--- src/rtl/mul_err_eval_ctrl.sv ---
// mul_err_eval_ctrl
// Error-characterisation sequencer for an external 8x8 approximate multiplier.
// Each sample:
//   1. Present an LFSR-generated operand pair.
//   2. Wait a fixed settle time.
//   3. Compare the returned product against the exact product.
//   4. Accumulate error count, sum and max of the absolute error distance.
//
// Ports:
//   clk         clock, all state on rising edge
//   rst         synchronous active-high reset
//   start       run request, honoured in IDLE or DONE only
//   busy        high in LOAD/WAIT/EVAL
//   done        high in DONE, held until start or rst
//   mul_a/mul_b registered operands to the multiplier under test
//   mul_p       product returned by the multiplier under test
//   sample_cnt  samples evaluated this run
//   err_cnt     samples whose product differed from exact
//   sum_aed     saturating sum of |exact - mul_p|
//   max_aed     largest |exact - mul_p| this run
//
// state  | meaning
// -------+-----------------------------------------------
// IDLE   | after reset, waiting for start
// LOAD   | drive next operand pair, arm settle timer
// WAIT   | settle timer counting down to 1
// EVAL   | sample mul_p, update accumulators, step LFSR
// DONE   | run complete, results final, waiting for start
module mul_err_eval_ctrl #(
  parameter int unsigned N_SAMPLES = 10000,
  parameter int unsigned SETTLE    = 4,
  parameter logic [15:0] SEED      = 16'hACE1
) (
  input  logic        clk,
  input  logic        rst,
  input  logic        start,
  output logic        busy,
  output logic        done,
  output logic [7:0]  mul_a,
  output logic [7:0]  mul_b,
  input  logic [15:0] mul_p,
  output logic [15:0] sample_cnt,
  output logic [15:0] err_cnt,
  output logic [31:0] sum_aed,
  output logic [15:0] max_aed
);

  // An all-zero seed would lock the LFSR, so it is replaced by 1.
  localparam logic [15:0] SEED_EFF  = (SEED == 16'h0000) ? 16'h0001 : SEED;
  localparam logic [15:0] N_LAST    = 16'(N_SAMPLES);
  localparam logic [7:0]  SETTLE_LD = 8'(SETTLE);

  typedef enum logic [2:0] {
    S_IDLE,
    S_LOAD,
    S_WAIT,
    S_EVAL,
    S_DONE
  } state_t;

  state_t      state;
  state_t      state_nxt;
  logic [15:0] lfsr;
  logic [15:0] lfsr_nxt;
  logic [7:0]  wait_cnt;
  logic [15:0] exact;
  logic [15:0] aed;
  logic [32:0] sum_ext;
  logic [15:0] sample_inc;

  assign lfsr_nxt   = {1'b0, lfsr[15:1]} ^ (lfsr[0] ? 16'hB400 : 16'h0000);
  assign exact      = {8'h00, mul_a} * {8'h00, mul_b};
  assign aed        = (exact >= mul_p) ? (exact - mul_p) : (mul_p - exact);
  assign sum_ext    = {1'b0, sum_aed} + {17'h0, aed};
  assign sample_inc = sample_cnt + 16'd1;

  always_ff @(posedge clk) begin
    if (rst) state <= S_IDLE;
    else     state <= state_nxt;
  end

  always_comb begin
    state_nxt = state;
    busy      = 1'b0;
    done      = 1'b0;
    case (state)
      S_IDLE: if (start) state_nxt = S_LOAD;
      S_LOAD: begin
        busy      = 1'b1;
        state_nxt = S_WAIT;
      end
      S_WAIT: begin
        busy = 1'b1;
        if (wait_cnt == 8'd1) state_nxt = S_EVAL;
      end
      S_EVAL: begin
        busy      = 1'b1;
        state_nxt = (sample_inc == N_LAST) ? S_DONE : S_LOAD;
      end
      S_DONE: begin
        done = 1'b1;
        if (start) state_nxt = S_LOAD;
      end
      default: state_nxt = S_IDLE;
    endcase
  end

  always_ff @(posedge clk) begin
    if (rst) begin
      lfsr       <= SEED_EFF;
      wait_cnt   <= 8'd0;
      mul_a      <= 8'd0;
      mul_b      <= 8'd0;
      sample_cnt <= 16'd0;
      err_cnt    <= 16'd0;
      sum_aed    <= 32'd0;
      max_aed    <= 16'd0;
    end else begin
      case (state)
        S_IDLE, S_DONE: begin
          if (start) begin
            lfsr       <= SEED_EFF;
            sample_cnt <= 16'd0;
            err_cnt    <= 16'd0;
            sum_aed    <= 32'd0;
            max_aed    <= 16'd0;
          end
        end
        S_LOAD: begin
          mul_a    <= lfsr[15:8];
          mul_b    <= lfsr[7:0];
          wait_cnt <= SETTLE_LD;
        end
        S_WAIT: wait_cnt <= wait_cnt - 8'd1;
        S_EVAL: begin
          sample_cnt <= sample_inc;
          if (aed != 16'd0) err_cnt <= err_cnt + 16'd1;
          sum_aed <= sum_ext[32] ? 32'hFFFF_FFFF : sum_ext[31:0];
          if (aed > max_aed) max_aed <= aed;
          lfsr <= lfsr_nxt;
        end
        default: ;
      endcase
    end
  end

endmodule

--- config.mk ---
export PLATFORM = asap7
export DESIGN_NAME = mul_err_eval_ctrl
export DESIGN_NICKNAME = d
export VERILOG_FILES = /design/src/rtl/mul_err_eval_ctrl.sv
export SDC_FILE = /design/constraint.sdc
export NUM_CORES = 1
export LEC_CHECK = 0
export BUFFER_PORTS_ARGS = -buffer_cell BUFx4_ASAP7_75t_R
export CORE_UTILIZATION = 56
export CORNER = WC
export DETAILED_ROUTE_END_ITERATION = 10
export HOLD_SLACK_MARGIN = 10.0
export PLACE_DENSITY = 0.79
export SLEW_MARGIN = 40
export SYNTH_ARGS = -nofsm -noshare
export SYNTH_HDL_FRONTEND = slang
export SYNTH_SLANG_ARGS = --single-unit
--- constraint.sdc ---
# times in ps, capacitances in fF
create_clock -name clk -period 1769 [get_ports clk]
set_clock_uncertainty 15 [all_clocks]
set_input_delay 176.9 -clock clk [delete_from_list [all_inputs] [get_ports clk]]
set_output_delay 176.9 -clock clk [all_outputs]
set_load 1 [all_outputs]
==> run metrics, run 1 <==
CP Max Fanout 5; routed len/inst around 2.4 um; fmax approximately 0.56 GHz; CTS tree done; total global-route track usage 0.128; Max rail drop VDD about 0.87 mV; status complete, but fails checks; relative contribution of the clock network to total power 0.156; Seq/Total Area, Yosys 0.187; initial drt markers 449; # DRC 0; Flop pwr share 0.186; Int Power 0.266 mW; CP startpoint kind flip-flop; synthesis-stage register bit count 123; share of power burned in combinational logic 0.658; setup repair after global routing missed its margin true; critical-path cell with the highest stage delay DFFHQNx2_ASAP7_75t_R; number of hold buffers added after CTS 0; number of buffer cells added on primary ports between 100 and 150; Sw Share 0.416; core area 339 um2; final core utilization 0.637; Worst Path Class, Setup flip-flop to flip-flop; htree depth 4; vias post-DR 16.2k; detailed-routing iteration count for the pre-antenna-repair pass 4; share of post-route cells with drive strength above 1 0.397; minimum clock period after layout 1777 ps; number of diodes added for antenna fixing 0; post-synthesis area per instance 0.115 um2; antenna violation net count after detailed routing 0; flip-flop cell with the highest count after synthesis DFFHQNx1_ASAP7_75t_R; horizontal extent of the die slightly above 20 um; Vert. Die Dim 20.5 um; Skew-Pair Late Insertion Delay about 130 ps; wire length of the first global-routing pass 7.19 mm; class of the tightest hold or removal check flip-flop to flip-flop; number of hold violations in the final report 0; slew at the pin closest to its max-slew limit 192 ps; net total in the final layout ~1.9k; Post-Syn Instances 1670; number of top-level design ports 117; Max-Cap Viols 0; most prevalent standard cell on the critical path FAx1_ASAP7_75t_R; Leakage 3140 nW; Synthesis Warnings 1; normalized max-slew margin 0.399; net switching component of the power 0.192 mW; final worst path period share 1.00; HPWL after detailed placement 3.52 mm; violated checks setup timing; CTS buffer count 17; number of core rows 68; largest buffer count on any clock path 2; detail-routed via count per cell 8.18; final-report max-slew violation count 0; power density normalized to cell area 2130 mW/mm2; worst endpoint data arrival time 1868 ps; synthesized netlist net count ~1.7k; slack of the critical path -7.79 ps; post-detailed-routing wire length 4.66 mm; Inst Count DP 1881; die area around 420 um2; final setup violation count 7; number of fill cells between 1.5k and 2k; Num Clock Sinks 123; total design power 0.461 mW; worst slack at placement -100 ps; clock slew seen by the registers of the worst setup and hold paths 21 ps; maximum number of pins on one net before global-route repair 46; number of global-route vias before repair 14.4k; starting utilization of the core area 0.567; global placement routability congestion 0.626; number of distinct standard cells referenced by the synthesized netlist 50; Synth async-reset ratio 0; largest stage delay on the critical path 101 ps; synthesis-to-layout area growth 12.4%; cell chosen for the clock root BUFx4_ASAP7_75t_R; netlist area before placement 192 um2; final standard cell count with taps included and fillers excluded slightly below 2k; kind of end point of the critical path flip-flop; total overflow reported by the global router 0; CP required ~1900 ps; Post-Route Hold Slack 83.8 ps
==> metal layers <==
layer,track usage,vias to the layer above,wire [um]
M7,0,-,0
M1,-,6047,-
M3,0.278,1229,2430
M6,0,0,0
M4,0.0325,133,583
M2,0.283,8803,1530
M5,0.0258,2,116
==> per-stage QoR <==
stage / setup TNS, ps / cell area [um2]
finish: -29.3 / 216
global route: -1063 / 216
CTS: 0 / 212
detailed placement: -3815 / 205
global placement: -1400 / 203
floorplan: -43.3 / 193
==> registers in the layout, indices dropped and copies added (netlist names) <==
signal	cells
sum_aed	32
err_cnt	16
lfsr	16
max_aed	16
sample_cnt	16
mul_a	8
mul_b	8
wait_cnt	8
state	3
==> worst max-delay path, delay by kind of cell, from the launching register on <==
family / cells / cell delay (ps)
simple gates: 13 / 486
flops: 1 / 101
xor+xnor: 3 / 155
compound gates: 8 / 354
fa+ha+maj: 5 / 330
buf+inv: 9 / 311
==> power groups by stage <==
| stage | registers [mW] | logic (mW) | clock network [mW] |
|---|---|---|---|
| finish | 0.0860 | 0.303 | 0.0717 |
| global route | 0.0864 | 0.314 | 0.0741 |
| floorplan | 0.0841 | 0.250 | 0 |
| CTS | 0.0860 | 0.291 | 0.0717 |
| global placement | 0.0883 | 0.281 | 0 |
| detailed placement | 0.0884 | 0.287 | 0 |
==> worst paths after layout <==
check	slack, ps	endpoint	cells after the start	from
worst min-delay path	84	wait_cnt[5]$_SDFFE_PP0P_	2	wait_cnt[5]$_SDFFE_PP0P_
worst min register to register	84	wait_cnt[5]$_SDFFE_PP0P_	2	wait_cnt[5]$_SDFFE_PP0P_
worst max register to register	-8	sum_aed[20]$_SDFFE_PP0P_	38	mul_a[0]$_SDFFE_PP0P_
worst max-delay path	-8	sum_aed[20]$_SDFFE_PP0P_	38	mul_a[0]$_SDFFE_PP0P_
==> cells in the mapped netlist (all sizes together), types with 7 or more instances <==
library cell	instances	area, um2
AND2	93	8.25
AND3	76	6.65
AND4	27	2.77
AO21	107	9.49
AO22	26	3.41
AO221	25	3.65
AO32	7	0.816
AOI21	38	4.43
AOI211	11	1.92
BUF	115	9.40
DFFHQN	123	35.9
FA	37	7.55
INV	189	8.27
MAJ	32	4.20
NAND2	107	9.36
NAND3	10	1.74
NOR2	99	8.78
OA21	68	6.94
OA211	64	7.46
OAI21	38	4.43
OAI22	13	1.90
OR2	46	4.02
OR3	121	10.6
OR4	33	3.38
OR5	16	1.87
XNOR2	74	12.1
XOR2	27	4.33
==> layout make-up <==
| class | instances | area [um2] | share of cell area |
|---|---|---|---|
| well taps | 136 | 3.97 | 0.0184 |
| multi-input cells | 1246 | 139 | 0.645 |
| repair buffers | 255 | 23.2 | 0.107 |
| flip-flops and latches | 123 | 35.9 | 0.166 |
| clock buffers | 29 | 5.00 | 0.0231 |
| inverters | 189 | 8.30 | 0.0384 |
| clock inverters | 3 | 0.248 | 0.00115 |
==> cells by family (layout without fill, tap and decap cells) <==
kind of cell | after synthesis | in the layout | share of synthesized area
DFF | 123 | 123 | 0.187
adders and majority gates | 69 | 69 | 0.0611
and+or+nand+nor | 640 | 643 | 0.307
xor gates and xnor gates | 101 | 101 | 0.0855
buffers and inverters | 304 | 476 | 0.0919
AOI/OAI and AO/OA | 433 | 433 | 0.268
==> cell usage in the layout (no fill, tap or decap), drive strengths merged, types with 27 or more instances in the layout <==
cell type  netlist  final
BUF            115    284
INV            189    192
DFFHQN         123    123
OR3            121    122
NAND2          107    107
AO21           107    107
NOR2            99    100
AND2            93     94
AND3            76     76
XNOR2           74     74
OA21            68     68
OA211           64     64
OR2             46     46
OAI21           38     38
AOI21           38     38
FA              37     37
OR4             33     33
MAJ             32     32
XOR2            27     27
AND4            27     27
==> timing repair <==
action                                  in CTS  in global routing
gates cloned                                 3                  1
setup buffers                               21                 34
resized for setup                            6                 16
pin swaps                                   13                 23
endpoints found under the setup margin      48                 48
Note: power is estimated with default switching activity, not from simulation.
==> inputs of run 2 (changes only) <==
--- a/config.mk
+++ b/config.mk
@@ -10,7 +10,8 @@
 export CORNER = WC
 export DETAILED_ROUTE_END_ITERATION = 10
 export HOLD_SLACK_MARGIN = 10.0
-export PLACE_DENSITY = 0.79
+export MAX_ROUTING_LAYER = M5
+export PLACE_DENSITY = 0.8
 export SLEW_MARGIN = 40
 export SYNTH_ARGS = -nofsm -noshare
 export SYNTH_HDL_FRONTEND = slang
==> run metrics, run 2 (synthesized netlist as in run 1, its figures left out) <==
status finished, final reports clean (was complete, but fails checks); horizontal extent of the die 20.5 um (unchanged); Worst Path Class, Setup flip-flop to flip-flop (unchanged); GRT busiest layer M3 (was M2); maximum number of pins on one net before global-route repair 45 (was 46); final setup violation count 0 (was 7); share of post-route cells with drive strength above 1 0.396 (was 0.397); Max-Cap Viols 0 (unchanged); detailed-routing iteration count for the pre-antenna-repair pass 5 (was 4); number of hold violations in the final report 0 (unchanged); most prevalent standard cell on the critical path FAx1_ASAP7_75t_R (unchanged); net total in the final layout 1887 (was 1888); final-report max-slew violation count 0 (unchanged); M4 usage 0.0283 (was 0.0325); htree depth 4 (unchanged); routed length on M4 534 um (was 583 um); antenna violation net count after detailed routing 0 (unchanged); CTS buffer count 17 (unchanged); Max rail drop VDD 0.942 mV (was 0.868 mV); initial drt markers 503 (was 449); number of hold buffers added after CTS 0 (unchanged); fmax 0.571 GHz (was 0.563 GHz); critical-path cell with the highest stage delay FAx1_ASAP7_75t_R (was DFFHQNx2_ASAP7_75t_R); detail-routed via count per cell 8.12 (was 8.18); worst slack at placement -44.2 ps (was -100 ps); number of global-route vias before repair 14.4k (about the same); # DRC 0 (unchanged); CP required 1855 ps (was 1860 ps); CP Max Fanout 7 (was 5); clock slew seen by the registers of the worst setup and hold paths 24 ps (was 21 ps); Bufs and invs on worst path 5 (was 9); wire length of the first global-routing pass 7.12 mm (was 7.19 mm); Num Clock Sinks 123 (unchanged); largest stage delay on the critical path 119 ps (was 101 ps); total overflow reported by the global router 0 (unchanged); synthesis-to-layout area growth 13.1% (was 12.4%); routed len/inst 2.33 um (was 2.35 um); worst endpoint data arrival time 1837 ps (was 1868 ps); flip-flop count of the largest register, all copies and words added 32 (unchanged); slack of the critical path 17.7 ps (was -7.79 ps); core area 339 um2 (unchanged); starting utilization of the core area 0.567 (unchanged); Leakage 3180 nW (was 3140 nW); number of cells traversed by the worst register-to-register path 32 (was 38); largest register by flop count sum_aed (unchanged); number of core rows 68 (unchanged); total design power 0.464 mW (was 0.461 mW); largest buffer count on any clock path 2 (unchanged); CTS tree done (unchanged); leading cell types in the layout, fill and taps excluded 188 x INVx1_ASAP7_75t_R, 121 x DFFHQNx1_ASAP7_75t_R, 119 x OR3x1_ASAP7_75t_R (was 188 x INVx1_ASAP7_75t_R, 120 x OR3x1_ASAP7_75t_R, 119 x DFFHQNx1_ASAP7_75t_R); slew at the pin closest to its max-slew limit 186 ps (was 192 ps); Inst Count DP 1881 (unchanged); M2 wire length 1.55 mm (was 1.53 mm); normalized max-slew margin 0.419 (was 0.399); most frequent standard cell in the layout excluding fill and tap cells INVx1_ASAP7_75t_R (unchanged); power density normalized to cell area 2130 mW/mm2 (about the same); HPWL after detailed placement 3.52 mm (about the same); die area 421 um2 (unchanged); number of top-level design ports 117 (unchanged); minimum clock period after layout 1751 ps (was 1777 ps); Vert. Die Dim 20.5 um (unchanged); critical path depth 32 (was 38); M3 wire length 2.44 mm (was 2.43 mm); kind of end point of the critical path flip-flop (unchanged); CP startpoint kind flip-flop (unchanged); class of the tightest hold or removal check flip-flop to flip-flop (unchanged); global placement routability congestion 0.720 (was 0.626); final worst path period share 0.990 (was 1.00); Skew-Pair Late Insertion Delay 126 ps (was 128 ps); Setup TNS 0 ps (was -29.3 ps); cell chosen for the clock root BUFx4_ASAP7_75t_R (unchanged); worst hold path cell count 2 (unchanged); M2 GRT Util 0.279 (was 0.283); setup repair after global routing missed its margin true (unchanged); number of diodes added for antenna fixing 0 (unchanged); post-detailed-routing wire length 4.62 mm (was 4.66 mm); gate family responsible for the most delay along the worst path compound AO/OA/AOI/OAI gates (was simple AND/OR/NAND/NOR gates); vias post-DR 16.1k (was 16.2k); final standard cell count with taps included and fillers excluded 1980 (was 1981); total global-route track usage 0.165 (was 0.128); M3 Resource Use GR 0.281 (was 0.278); number of buffer cells added on primary ports 116 (unchanged)
-- run 2: changes by cell type in the layout (fill, tap and decap cells not counted), sizes merged --
| cell | previous run | this run |
|---|---|---|
| INV | 192 | 200 |
| NOR2 | 100 | 99 |
| BUF | 284 | 274 |
| CKINVDC | 0 | 1 |
| AND2 | 94 | 95 |
-- run 2: routing by layer --
layer | up-vias | share of wire
M3 | 1140 | 0.53
M5 | 0 | 0.022
M7 | - | 0
M6 | 0 | 0
M1 | 6039 | -
M4 | 153 | 0.12
M2 | 8745 | 0.33
-- run 2: metrics by stage --
| step | area [um2] | hold WS, ps | utilization |
|---|---|---|---|
| 2_1_floorplan | 193 | 78.3 | - |
| 3_3_place_gp | 204 | 82.7 | 0.601 |
| 6_report | 217 | 85.6 | 0.641 |
| 3_5_place_dp | 205 | 84.9 | 0.604 |
| 5_1_grt | 217 | 87.5 | 0.641 |
| 4_1_cts | 212 | 85.2 | 0.625 |
-- run 2: repair_timing --
item	CTS	global route
gates cloned	0	3
setup buffers	15	39
pin swaps	8	31
endpoints found under the setup margin	45	50
gates resized for setup	3	19
-- run 2: where the power goes --
part	internal (mW)	switching [mW]	total, mW	leakage, nW
registers	0.0770	0.00899	0.0863	322
logic	0.143	0.155	0.300	2740
clock network	0.0453	0.0320	0.0773	114
-- run 2: worst register-to-register path, delay by kind of cell, from the launching register on --
kind | cells | stage delay [ps]
AOI/OAI and AO/OA | 8 | 391
and+or+nand+nor | 9 | 385
adders and majority gates | 5 | 362
xor gates and xnor gates | 5 | 246
buffers and inverters | 5 | 224
DFF | 1 | 103
-- run 2: path summary, 6_finish.rpt --
path / slack [ps] / start / end
max reg2reg: 18 / mul_b[2]$_SDFFE_PP0P_ / sum_aed[26]$_SDFFE_PP0P_
min: 86 / wait_cnt[5]$_SDFFE_PP0P_ / wait_cnt[5]$_SDFFE_PP0P_
min reg2reg: 86 / wait_cnt[5]$_SDFFE_PP0P_ / wait_cnt[5]$_SDFFE_PP0P_
max: 18 / mul_b[2]$_SDFFE_PP0P_ / sum_aed[26]$_SDFFE_PP0P_
-- run 2: cell type report --
type                    instances  area (um2)
multi-input cells            1246         140
repair buffers                254        23.5
fillers                      1690         122
clock inverters                12        1.43
clock buffers                  20        4.45
inverters                     189        8.30
well taps                     136        3.97
flip-flops and latches        123        35.9
==> inputs of run 3 (changes only) <==
--- a/config.mk
+++ b/config.mk
@@ -6,12 +6,12 @@
 export NUM_CORES = 1
 export LEC_CHECK = 0
 export BUFFER_PORTS_ARGS = -buffer_cell BUFx4_ASAP7_75t_R
-export CORE_UTILIZATION = 56
+export CORE_UTILIZATION = 62
 export CORNER = WC
 export DETAILED_ROUTE_END_ITERATION = 10
 export HOLD_SLACK_MARGIN = 10.0
 export MAX_ROUTING_LAYER = M5
-export PLACE_DENSITY = 0.8
+export PLACE_DENSITY = 0.84
 export SLEW_MARGIN = 40
 export SYNTH_ARGS = -nofsm -noshare
 export SYNTH_HDL_FRONTEND = slang
==> constraint.sdc (replaced) <==
# times in ps, capacitances in fF
create_clock -name clk -period 1683 [get_ports clk]
set_clock_uncertainty 15 [all_clocks]
set_input_delay 168.3 -clock clk [delete_from_list [all_inputs] [get_ports clk]]
set_output_delay 168.3 -clock clk [all_outputs]
set_load 1 [all_outputs]
==> run metrics, run 3 (synthesized netlist as in run 1, its figures left out) <==
global placement routability congestion 0.735 (was 0.720); synthesis-to-layout area growth 16.7% (was 13.1%); number of cells traversed by the worst register-to-register path 36 (was 32); CP Max Fanout 7 (unchanged); worst hold path cell count 2 (unchanged); net total in the final layout 1965 (was 1887); most frequent standard cell in the layout excluding fill and tap cells INVx1_ASAP7_75t_R (unchanged); launching element of the worst setup path mul_a[1]$_SDFFE_PP0P_ (was mul_b[2]$_SDFFE_PP0P_); share of post-route cells with drive strength above 1 0.422 (was 0.396); power density normalized to cell area 2280 mW/mm2 (was 2130 mW/mm2); startpoint of the tightest hold check path wait_cnt[5]$_SDFFE_PP0P_ (unchanged); # DRC 0 (unchanged); Num Clock Sinks 123 (unchanged); number of top-level design ports 117 (unchanged); die area 385 um2 (was 421 um2); M3 wire length 2.49 mm (was 2.44 mm); number of core rows 64 (was 68); flip-flop count of the largest register, all copies and words added 32 (unchanged); Inst Count DP 1941 (was 1881); Skew-Pair Late Insertion Delay 127 ps (was 126 ps); R2R Path Start mul_a[1]$_SDFFE_PP0P_ (was mul_b[2]$_SDFFE_PP0P_); total global-route track usage 0.189 (was 0.165); status complete, but fails checks (was finished, final reports clean); htree depth 4 (unchanged); detail-routed via count per cell 8.06 (was 8.12); largest buffer count on any clock path 2 (unchanged); number of buffer cells added on primary ports 116 (unchanged); core area 303 um2 (was 339 um2); final setup violation count 27 (was 0); Leakage 3330 nW (was 3180 nW); number of global-route vias before repair 14.9k (was 14.4k); final-report max-slew violation count 0 (unchanged); post-detailed-routing wire length 4.75 mm (was 4.62 mm); number of hold buffers added after CTS 0 (unchanged); slack of the critical path -35.5 ps (was 17.7 ps); final core utilization 0.740 (was 0.641); kind of end point of the critical path flip-flop (unchanged); HPWL after detailed placement 3.53 mm (was 3.52 mm); minimum clock period after layout 1719 ps (was 1751 ps); total overflow reported by the global router 0 (unchanged); routed len/inst 2.32 um (was 2.33 um); violated checks setup timing; class of the tightest hold or removal check flip-flop to flip-flop (unchanged); leading cell types in the layout, fill and taps excluded 188 x INVx1_ASAP7_75t_R, 162 x BUFx2_ASAP7_75t_R, 123 x DFFHQNx1_ASAP7_75t_R (was 188 x INVx1_ASAP7_75t_R, 121 x DFFHQNx1_ASAP7_75t_R, 119 x OR3x1_ASAP7_75t_R); normalized max-slew margin 0.399 (was 0.419); starting utilization of the core area 0.634 (was 0.567); antenna violation net count after detailed routing 0 (unchanged); detailed-routing iteration count for the pre-antenna-repair pass 4 (was 5); final worst path period share 1.02 (was 0.990); CTS buffer count 17 (unchanged); CP startpoint kind flip-flop (unchanged); initial drt markers 419 (was 503); setup repair after global routing missed its margin true (unchanged); most prevalent standard cell on the critical path FAx1_ASAP7_75t_R (unchanged); Worst Path Class, Setup flip-flop to flip-flop (unchanged); final standard cell count with taps included and fillers excluded 2050 (was 1980); Vert. Die Dim 19.6 um (was 20.5 um); clock slew seen by the registers of the worst setup and hold paths 23 ps (was 24 ps); CTS tree done (unchanged); routed length on M4 639 um (was 534 um); cell chosen for the clock root BUFx4_ASAP7_75t_R (unchanged); wire length of the first global-routing pass 7.36 mm (was 7.12 mm); fmax 0.582 GHz (was 0.571 GHz); vias post-DR 16.5k (was 16.1k); critical-path cell with the highest stage delay DFFHQNx1_ASAP7_75t_R (was FAx1_ASAP7_75t_R); number of hold violations in the final report 0 (unchanged); Max rail drop VDD 0.969 mV (was 0.942 mV); maximum number of pins on one net before global-route repair 49 (was 45); largest stage delay on the critical path 99 ps (was 119 ps); horizontal extent of the die 19.6 um (was 20.5 um); number of diodes added for antenna fixing 0 (unchanged); CP required 1773 ps (was 1855 ps); worst endpoint data arrival time 1808 ps (was 1837 ps); largest register by flop count sum_aed (unchanged); Max-Cap Viols 0 (unchanged); M2 wire length 1.49 mm (was 1.55 mm); slew at the pin closest to its max-slew limit 192 ps (was 186 ps)
-- run 3: cell types whose count changed in the layout (fill, tap and decap cells not counted), sizes merged --
cell,before,now
INV,200,194
BUF,274,357
NOR2,99,100
-- run 3: cell type report --
class                           instances  area (um2)
Clock buffer                           26        5.96
Clock inverter                          6       0.802
Fill cell                            1397        78.8
Inverter                              189        8.30
Multi-Input combinational cell       1247         140
Sequential cell                       123        35.9
Tap cell                              128        3.73
Timing Repair Buffer                  331        29.5
-- run 3: worst paths after layout --
kind	end	slack, ps
worst min-delay path	wait_cnt[5]$_SDFFE_PP0P_	84
worst min register to register	wait_cnt[5]$_SDFFE_PP0P_	84
worst max-delay path	sum_aed[26]$_SDFFE_PP0P_	-36
worst max register to register	sum_aed[26]$_SDFFE_PP0P_	-36
-- run 3: per-stage QoR --
| step | setup slack, ps | setup TNS (ps) | hold slack, ps | cell area, um2 | power (mW) |
|---|---|---|---|---|---|
| floorplan | -113 | -1974 | 78.3 | 193 | 0.351 |
| global placement | -58.2 | -1603 | 81.2 | 209 | 0.399 |
| detailed placement | -114 | -4343 | 81.2 | 210 | 0.404 |
| CTS | -33.3 | -403 | 82.0 | 220 | 0.500 |
| global route | -89.7 | -2696 | 84.9 | 224 | 0.527 |
| finish | -35.5 | -563 | 83.6 | 224 | 0.513 |
-- run 3: metal layers --
layer  vias to the layer above  GRT usage  part of all wire
M1                        6196          -                 -
M2                        8804      0.319              0.31
M3                        1363      0.322              0.52
M4                         151     0.0318              0.13
M5                           0     0.0264             0.028
M6                           0          -                 0
M7                           -          -                 0
-- run 3: critical path: cells and delay by family, from the launching register on --
family | cells | cell delay, ps
adder cells (fa/ha/maj) | 8 | 434
AND/OR/NAND/NOR | 10 | 370
AO/OA/AOI/OAI | 7 | 337
buffers and inverters | 7 | 235
XOR/XNOR | 4 | 200
flip-flops | 1 | 99
-- run 3: report_power, final --
| part | total [mW] | switching [mW] | internal [mW] |
|---|---|---|---|
| Clock | 0.0923 | 0.0315 | 0.0606 |
| Sequential | 0.0895 | 0.00832 | 0.0808 |
| Combinational | 0.331 | 0.168 | 0.160 |
| Total | 0.513 | 0.208 | 0.301 |
-- run 3: repair_timing --
item / 4_1_cts / 5_1_grt
gates resized for setup: 17 / 30
cloned: 4 / 2
pin swaps: 32 / 31
setup buffers: 29 / 41
setup endpoints to repair: 51 / 51
